## config.mk

```make
export PLATFORM = asap7
export DESIGN_NAME = block_mover
export DESIGN_NICKNAME = d
export VERILOG_FILES = /design/src/rtl/block_mover.sv
export SDC_FILE = /design/constraint.sdc
export NUM_CORES = 1
export LEC_CHECK = 0
export BUFFER_PORTS_ARGS = -buffer_cell BUFx4_ASAP7_75t_R
export CORE_MARGIN = 1
export CORE_UTILIZATION = 50
export CORNER = WC
export DETAILED_ROUTE_END_ITERATION = 12
export PLACE_DENSITY = 0.7
export SYNTH_ARGS = -nofsm -noshare
export SYNTH_HDL_FRONTEND = slang
export SYNTH_SLANG_ARGS = --single-unit
```

## constraint.sdc

```tcl
# times in ps, capacitances in fF
create_clock -name clk -period 540 [get_ports clk]
set_input_delay 54 -clock clk [delete_from_list [all_inputs] [get_ports clk]]
set_output_delay 54 -clock clk [all_outputs]
set_load 2 [all_outputs]
```

## src/rtl/block_mover.sv

```systemverilog
// block_mover: a horizontal block that bounces between x=0 and SCREEN_MAX.
// A row starts on load and moves one STEP on each divided tick. A player
// press (synchronized rising edge of stop_btn) freezes the block until the
// downstream logic acknowledges it with next_round.
module block_mover #(
    parameter int unsigned SCREEN_MAX = 159,
    parameter int unsigned STEP       = 4,
    parameter int unsigned TICK_DIV   = 5000000
) (
    input  logic       clk,
    input  logic       resetn,
    input  logic       load,
    input  logic [3:0] load_size,
    input  logic [1:0] speed,
    input  logic       stop_btn,
    input  logic       next_round,
    output logic [8:0] curr_block_start,
    output logic [8:0] curr_block_end,
    output logic [3:0] curr_block_size,
    output logic       stop_true,
    output logic       moving
);

    localparam logic [1:0] ST_IDLE    = 2'd0;
    localparam logic [1:0] ST_MOVE    = 2'd1;
    localparam logic [1:0] ST_STOPPED = 2'd2;

    // Wide enough to hold TICK_DIV itself so the shifted period never truncates.
    localparam int unsigned CNT_W = $clog2(TICK_DIV + 1);
    localparam logic [CNT_W-1:0] TICK_DIV_W = CNT_W'(TICK_DIV);
    localparam logic [8:0] STEP_W = 9'(STEP);
    localparam logic [8:0] MAX_W  = 9'(SCREEN_MAX);

    logic [1:0]       state_q, state_d;
    logic [8:0]       start_q, start_d;
    logic [8:0]       end_q, end_d;
    logic [3:0]       size_q, size_d;
    logic [1:0]       speed_q, speed_d;
    logic             dir_up_q, dir_up_d;
    logic [CNT_W-1:0] tick_cnt_q, tick_cnt_d;
    logic [1:0]       sync_q;
    logic             btn_prev_q;
    logic             stop_true_q;
    logic             moving_q;

    logic             press;
    logic [CNT_W-1:0] tick_period;
    logic [CNT_W-1:0] tick_last;
    logic [9:0]       start_plus_step;
    logic             up_fits;

    // Press is the rising edge of the synchronized button; a held button
    // never produces a second press, so it cannot stop a later row.
    assign press = sync_q[1] & ~btn_prev_q;

    // Bring the raw button into the clock domain and remember its last value.
    always_ff @(posedge clk or negedge resetn) begin
        if (!resetn) begin
            sync_q     <= 2'b00;
            btn_prev_q <= 1'b0;
        end else begin
            sync_q     <= {sync_q[0], stop_btn};
            btn_prev_q <= sync_q[1];
        end
    end

    // Next-state logic: FSM, tick divider and bounce arithmetic.
    always_comb begin
        state_d    = state_q;
        start_d    = start_q;
        end_d      = end_q;
        size_d     = size_q;
        speed_d    = speed_q;
        dir_up_d   = dir_up_q;
        tick_cnt_d = tick_cnt_q;

        // A period that shifts down to zero is treated as one clock per tick.
        tick_period = TICK_DIV_W >> speed_q;
        tick_last   = (tick_period == '0) ? '0 : tick_period - CNT_W'(1);

        start_plus_step = {1'b0, start_q} + {1'b0, STEP_W};
        up_fits         = (start_plus_step <= {1'b0, MAX_W});

        case (state_q)
            ST_IDLE: begin
                if (load && (load_size != 4'd0)) begin
                    state_d    = ST_MOVE;
                    start_d    = MAX_W;
                    end_d      = MAX_W - {3'b000, load_size, 2'b00};
                    size_d     = load_size;
                    speed_d    = speed;
                    dir_up_d   = 1'b0;
                    tick_cnt_d = '0;
                end
            end
            ST_MOVE: begin
                // A press wins over a tick in the same cycle, so the
                // position freezes at its pre-tick value.
                if (press) begin
                    state_d = ST_STOPPED;
                end else if (tick_cnt_q == tick_last) begin
                    tick_cnt_d = '0;
                    if (!dir_up_q) begin
                        if (end_q >= STEP_W) begin
                            start_d = start_q - STEP_W;
                            end_d   = end_q - STEP_W;
                        end else begin
                            dir_up_d = 1'b1;
                            start_d  = start_q + STEP_W;
                            end_d    = end_q + STEP_W;
                        end
                    end else begin
                        if (up_fits) begin
                            start_d = start_q + STEP_W;
                            end_d   = end_q + STEP_W;
                        end else begin
                            dir_up_d = 1'b0;
                            start_d  = start_q - STEP_W;
                            end_d    = end_q - STEP_W;
                        end
                    end
                end else begin
                    tick_cnt_d = tick_cnt_q + CNT_W'(1);
                end
            end
            ST_STOPPED: begin
                if (next_round) begin
                    state_d = ST_IDLE;
                end
            end
            default: begin
                state_d = ST_IDLE;
            end
        endcase
    end

    // State registers; status flags are registered from the next state so
    // they change together with the state itself.
    always_ff @(posedge clk or negedge resetn) begin
        if (!resetn) begin
            state_q     <= ST_IDLE;
            start_q     <= 9'd0;
            end_q       <= 9'd0;
            size_q      <= 4'd0;
            speed_q     <= 2'd0;
            dir_up_q    <= 1'b0;
            tick_cnt_q  <= '0;
            stop_true_q <= 1'b0;
            moving_q    <= 1'b0;
        end else begin
            state_q     <= state_d;
            start_q     <= start_d;
            end_q       <= end_d;
            size_q      <= size_d;
            speed_q     <= speed_d;
            dir_up_q    <= dir_up_d;
            tick_cnt_q  <= tick_cnt_d;
            stop_true_q <= (state_d == ST_STOPPED);
            moving_q    <= (state_d == ST_MOVE);
        end
    end

    assign curr_block_start = start_q;
    assign curr_block_end   = end_q;
    assign curr_block_size  = size_q;
    assign stop_true        = stop_true_q;
    assign moving           = moving_q;

endmodule

```

==> results of run 1 <==
cells in the final DEF, fill, tap and decap left out, types with 3 or more instances in the layout:
cell type	synthesis	layout
OR4x1	9	9
OA21x2	9	9
DFFASRHQNx1	50	50
NAND2x1	19	19
XOR2x2	6	6
BUFx4	0	34
TIEHIx1	1	50
AND3x1	32	32
AOI211x1	3	3
AO32x1	10	10
AO21x1	25	24
AOI21x1	7	7
OA211x2	6	6
OR2x2	8	8
AND5x1	5	5
AND2x2	22	21
BUFx3	3	4
AO22x1	4	4
XNOR2x2	11	11
NOR2x1	11	11
OAI21x1	10	10
OA22x2	3	3
OR3x1	24	24
INVx1	47	47
BUFx2	20	49
OR5x1	5	5
AND4x1	12	11
logic make-up (layout without fill, tap and decap cells):
kind of cell,after synthesis,count (layout)
simple gates,150,150
compound gates,85,85
buf+inv,71,139
flops,50,50
xor+xnor,18,18
other cells,1,50
worst reg2reg max path: stages (launching register included):
cell and delay [ps]:
DFFASRHQNx1 113, OR3x1 58, OR3x1 58, AO21x1 46, OR5x1 99, OR5x1 78, XNOR2x1 24, AND2x4 31
power groups by stage:
stage | clock, mW | sequential, mW | combinational, mW
after floorplan | 0 | 0.0914 | 0.147
after global placement | 0 | 0.0931 | 0.188
after detailed placement | 0 | 0.0935 | 0.190
after CTS | 0.0400 | 0.0910 | 0.193
after global routing | 0.0424 | 0.0919 | 0.205
final | 0.0389 | 0.0909 | 0.196
metrics by stage:
step           cells   util
2_1_floorplan    424      -
3_3_place_gp     543  0.607
3_5_place_dp     543  0.607
4_1_cts          562  0.621
5_1_grt          564  0.624
6_report         564  0.624
routing by layer:
metal / share of wire / wire (um) / up-vias
M1: - / - / 1498
M2: 0.39 / 405 / 2178
M3: 0.51 / 528 / 234
M4: 0.088 / 92 / 20
M5: 0.016 / 17 / 0
M6: 0 / 0 / 0
M7: 0 / 0 / -
area by class of cell:
type	count	area, um^2
clock inverters	3	0.248
tie cells	50	2.19
multi-input cells	253	26.8
clock buffers	5	0.365
well taps	72	2.10
flip-flops and latches	50	19.0
fillers	560	36.1
repair buffers	83	7.17
inverters	48	2.11
sequential cells by signal, indices dropped and copies added (netlist names):
name / count
tick_cnt_q: 23
curr_block_end: 8
curr_block_start: 7
curr_block_size: 4
speed_q: 2
sync_q: 2
btn_prev_q: 1
dir_up_q: 1
moving: 1
state_q: 1
final timing paths:
| kind | from | to | slack, ps |
|---|---|---|---|
| max | tick_cnt_q[2]$_DFFE_PN0P_ | tick_cnt_q[20]$_DFFE_PN0P_ | 9 |
| min | resetn | tick_cnt_q[18]$_DFFE_PN0P_ | 9 |
| max reg2reg | tick_cnt_q[2]$_DFFE_PN0P_ | tick_cnt_q[20]$_DFFE_PN0P_ | 9 |
| min reg2reg | sync_q[0]$_DFF_PN0_ | sync_q[1]$_DFF_PN0_ | 68 |
| max in group asynchronous | resetn | curr_block_size[2]$_DFFE_PN0P_ | 469 |
| min in group clk | speed[0] | speed_q[0]$_DFFE_PN0P_ | 14 |
repair_timing:
action / in CTS / in global routing
resized for setup: 0 / 5
endpoints found under the hold margin: 55 / 1
setup buffers: 4 / 1
hold buffers: 7 / 1
endpoints found under the setup margin: 4 / 11
pin swaps: 1 / 4
==> impl_metrics.json, run 1 <==
{
  "grt_pass1_wl_um": 1720,
  "synthArstFlopShare": 1.00,
  "synth_warnings": 1,
  "path_cells": "OR3x1 > OR3x1 > AO21x1 > OR5x1 > OR5x1 > XNOR2x1 > AND2x4",
  "avgSynthCellArea_um2": 0.132,
  "cts-root-buf": "BUFx2",
  "p_leak_nw": 663,
  "peakVddDrop_v": 0.00263,
  "initial_utilization": 0.516,
  "ff2ff_path_depth": 7,
  "swShare": 0.427,
  "use_m2": 0.223,
  "yosys.area_share.simple": 0.281,
  "num_io_pins": 35,
  "cp.depth": 7,
  "pre_cts_ws_ps": 0.145,
  "synth_top_area_share": 0.382,
  "p_clk_frac": 0.119,
  "p_sw_uw": 139,
  "tightest_slew_ps": 190,
  "grt_remaining_overflow": 0,
  "path_buf_inv": 0,
  "drive_above_1_share": 0.333,
  "crit_type": "reg2reg",
  "ant_nets": 0,
  "first_global_vias": 3663,
  "area_growth_pct": 21.0,
  "busiest_layer": "M2",
  "finalPower_uw": 326,
  "fmax_mhz": 1880,
  "io_buffers": 34,
  "setup_viol": 0,
  "internal_power_uw": 186,
  "synth_common_cells": "DFFASRHQNx1, INVx1, AND3x1, AO21x1, OR3x1",
  "synth-compound-area-share": 0.200,
  "rsz0062_at_grt": "no",
  "hold_class": "in2async",
  "wl_per_cell_um": 1.85,
  "grt_max_degree": 51,
  "synth-adder-area-share": 0,
  "fin_crit_ps": 531,
  "status": "finished clean",
  "cap_violations": 0,
  "htree_levels": 2,
  "via_per_inst": 6.97,
  "gp_congestion": 0.562,
  "gr-usage-all-layers": 0.0928,
  "slowest_delay_ps": 113,
  "clkSinkCount": 50,
  "cp_max_fo": 6,
  "ys_dominant_reg_cell": "DFFASRHQNx1",
  "fin_crit_sh": 0.984,
  "synth-xor-area-share": 0.0585,
  "nets": 502,
  "cp-end-kind": "flip-flop",
  "finalHoldWorstSlack_ps": 8.73,
  "synth_most_common_cell": "DFFASRHQNx1",
  "grt_use_m3": 0.196,
  "finalMaxSlewViolations": 0,
  "cts_buffers": 5,
  "crit_slowest_cell": "DFFASRHQNx1",
  "synth_cell_types": 37,
  "yosys.area.top_type": "DFFASRHQNx1",
  "max-slew-margin-rel": 0.405,
  "core.rowCount": 36,
  "clkTransAtPathRegs_ps": 77,
  "routed_wl_um": 1040,
  "power_frac_seq": 0.279,
  "synth_comb_area_leader": "simple AND/OR/NAND/NOR gates",
  "worstSetupStartpointType": "flip-flop",
  "drc": 0,
  "design_area_um2": 60.0,
  "clock_latency_ps": 90,
  "synth-seq-cells": 50,
  "grt_use_m4": 0.0170,
  "skew_ps": 12.3,
  "mappedNetlistArea_um2": 49.6,
  "worst_ep_arrival_time_ps": 595,
  "vias": 3930,
  "cts_tree": "built",
  "chipHeight_um": 12.0,
  "cp_top_family": "simple AND/OR/NAND/NOR gates",
  "timing.final.ws_setup_ps": 8.84,
  "dpl.hpwl_um": 795,
  "firstDrtPassIters": 4,
  "syn_inst": 375,
  "finalHoldViolations": 0,
  "dpl_cell_area_um2": 58.3,
  "synthTopCellsByArea": "DFFASRHQNx1, AND3x1, AO21x1",
  "drt_iter0_drc": 88,
  "p_per_area_mw_per_mm2": 5430,
  "required_ps": 604,
  "yosysSeqAreaShare": 0.382,
  "tns_ps": 0,
  "die_x_um": 12.0,
  "core_area_um2": 96.1,
  "power_frac_comb": 0.602,
  "cts_max_path_buffers": 2,
  "num_antenna_cells": 0,
  "dieArea_um2": 143
}
Power figures use the tool's default switching activity.
==> run 2: changes to the inputs <==
CELL_PAD_IN_SITES_DETAIL_PLACEMENT = 1   (was default)
CELL_PAD_IN_SITES_GLOBAL_PLACEMENT = 1   (was default)
CORE_UTILIZATION = 43   (was 50)
PLACE_DENSITY = default   (was 0.7)
PLACE_DENSITY_LB_ADDON = 0.1   (was default)
==> impl_metrics.json, run 2 (same netlist as run 1, synthesis figures left out) <==
{
  "setup_viol": 0,
  "multi_input_area_um2": 26.7,
  "worst_ep_arrival_time_ps": 581,
  "chipHeight_um": 12.7,
  "cp-end-kind": "flip-flop",
  "status": "finished clean",
  "grt_pass1_wl_um": 1800,
  "seqCellArea_um2": 19.0,
  "cts_tree": "built",
  "gr-usage-all-layers": 0.0853,
  "required_ps": 596,
  "grt_use_m4": 0.0178,
  "dieArea_um2": 162,
  "crit_type": "reg2reg",
  "initial_utilization": 0.440,
  "worstSetupStartpointType": "flip-flop",
  "routed_wl_um": 1110,
  "grt_max_degree": 51,
  "gp_congestion": 0.558,
  "fin_crit_sh": 0.972,
  "area_growth_pct": 20.4,
  "clkTransAtPathRegs_ps": 47,
  "wl_per_cell_um": 1.98,
  "p_per_area_mw_per_mm2": 5570,
  "p_leak_nw": 658,
  "num_antenna_cells": 0,
  "tns_ps": 0,
  "core_area_um2": 113,
  "design_area_um2": 59.7,
  "timing.final.ws_setup_ps": 15.0,
  "io_buffers": 34,
  "skew_ps": 7.63,
  "drive_above_1_share": 0.320,
  "drc": 0,
  "final_core_util": 0.530,
  "use_m2": 0.200,
  "finalPower_uw": 332,
  "dpl_cell_area_um2": 58.4,
  "grt_use_m3": 0.179,
  "clkSinkCount": 50,
  "tightest_slew_ps": 185,
  "regMostFlops": "tick_cnt_q",
  "ant_nets": 0,
  "nets": 494,
  "cts_max_path_buffers": 2,
  "hold_class": "in2reg",
  "die_x_um": 12.7,
  "nFillCells": 835,
  "cts-root-buf": "BUFx4",
  "grt_remaining_overflow": 0,
  "peakVddDrop_v": 0.00332,
  "fmax_mhz": 1900,
  "via_per_inst": 6.83,
  "largest_reg_flops": 23,
  "drt_iter0_drc": 136,
  "dpl.hpwl_um": 850,
  "clock_latency_ps": 88,
  "cap_violations": 0,
  "max-slew-margin-rel": 0.421,
  "first_global_vias": 3624,
  "num_io_pins": 35,
  "cts_buffers": 5,
  "vias": 3841,
  "finalMaxSlewViolations": 0,
  "busiest_layer": "M2",
  "pre_cts_ws_ps": 13.4,
  "finalHoldViolations": 0,
  "htree_levels": 2,
  "core.rowCount": 39,
  "rsz0062_at_grt": "no",
  "fin_crit_ps": 525,
  "final_cell_mix": "DFFASRHQNx1, TIEHIx1, INVx1, BUFx4, BUFx2",
  "cp_max_fo": 5,
  "firstDrtPassIters": 4
}
-- run 2: changes by cell type in the layout (fill, tap and decap cells not counted) --
| cell | previous run | this run |
|---|---|---|
| AND2x2 | 21 | 22 |
| AND2x4 | 2 | 1 |
| AO21x1 | 24 | 25 |
| AO21x2 | 1 | 0 |
| BUFx10 | 0 | 1 |
| BUFx2 | 49 | 37 |
| BUFx4 | 34 | 39 |
| BUFx6f | 1 | 0 |
| INVx4 | 2 | 0 |
| INVx6 | 0 | 1 |
-- run 2: layout make-up --
class	count	area share
Multi-Input combinational cell	253	0.448
Clock buffer	6	0.0120
Tie cell	50	0.0366
Tap cell	78	0.0381
Inverter	48	0.0354
Clock inverter	2	0.00318
Timing Repair Buffer	75	0.109
Sequential cell	50	0.318
-- run 2: what timing repair did --
item | 4_1_cts | 5_1_grt
hold endpoints to repair | 5 | 0
endpoints found under the setup margin | 0 | 12
resized for setup | 0 | 2
setup buffers | 0 | 2
hold buffers | 3 | 0
-- run 2: metal layers --
layer / up-vias / wire, um
M1: 1482 / -
M2: 2158 / 449
M3: 180 / 564
M4: 21 / 80
M5: 0 / 18
M6: 0 / 0
M7: - / 0
-- run 2: path summary, 6_finish.rpt --
path | endpoint | from | slack (ps) | cells past startpoint
min in group asynchronous | tick_cnt_q[10]$_DFFE_PN0P_ | resetn | 19 | 2
min | state_q[1]$_DFF_PN0_ | next_round | 6 | 3
max in group asynchronous | curr_block_end[3]$_DFFE_PN0P_ | resetn | 468 | 2
min reg2reg | sync_q[1]$_DFF_PN0_ | sync_q[0]$_DFF_PN0_ | 68 | 1
max | tick_cnt_q[21]$_DFFE_PN0P_ | tick_cnt_q[12]$_DFFE_PN0P_ | 15 | 7
max reg2reg | tick_cnt_q[21]$_DFFE_PN0P_ | tick_cnt_q[12]$_DFFE_PN0P_ | 15 | 7
-- run 2: critical path, cell delays in order, from the launching register on --
cell	delay, ps
DFFASRHQNx1	122
OR3x1	64
OR3x1	52
OR3x1	56
OR5x1	82
BUFx2	38
OR4x1	64
OAI21x1	16
-- run 2: where the power goes --
| group | switching (mW) | total [mW] | internal, mW |
|---|---|---|---|
| clock | 0.0297 | 0.0507 | 0.0210 |
| combinational | 0.0997 | 0.190 | 0.0900 |
| sequential | 0.00904 | 0.0913 | 0.0822 |
| total | 0.138 | 0.332 | 0.193 |
-- run 2: metrics by stage --
stage	std cells	hold WS (ps)
after floorplan	424	25.8
after global placement	549	67.6
after detailed placement	549	71.5
after CTS	560	4.67
after global routing	562	1.02
final	562	5.89
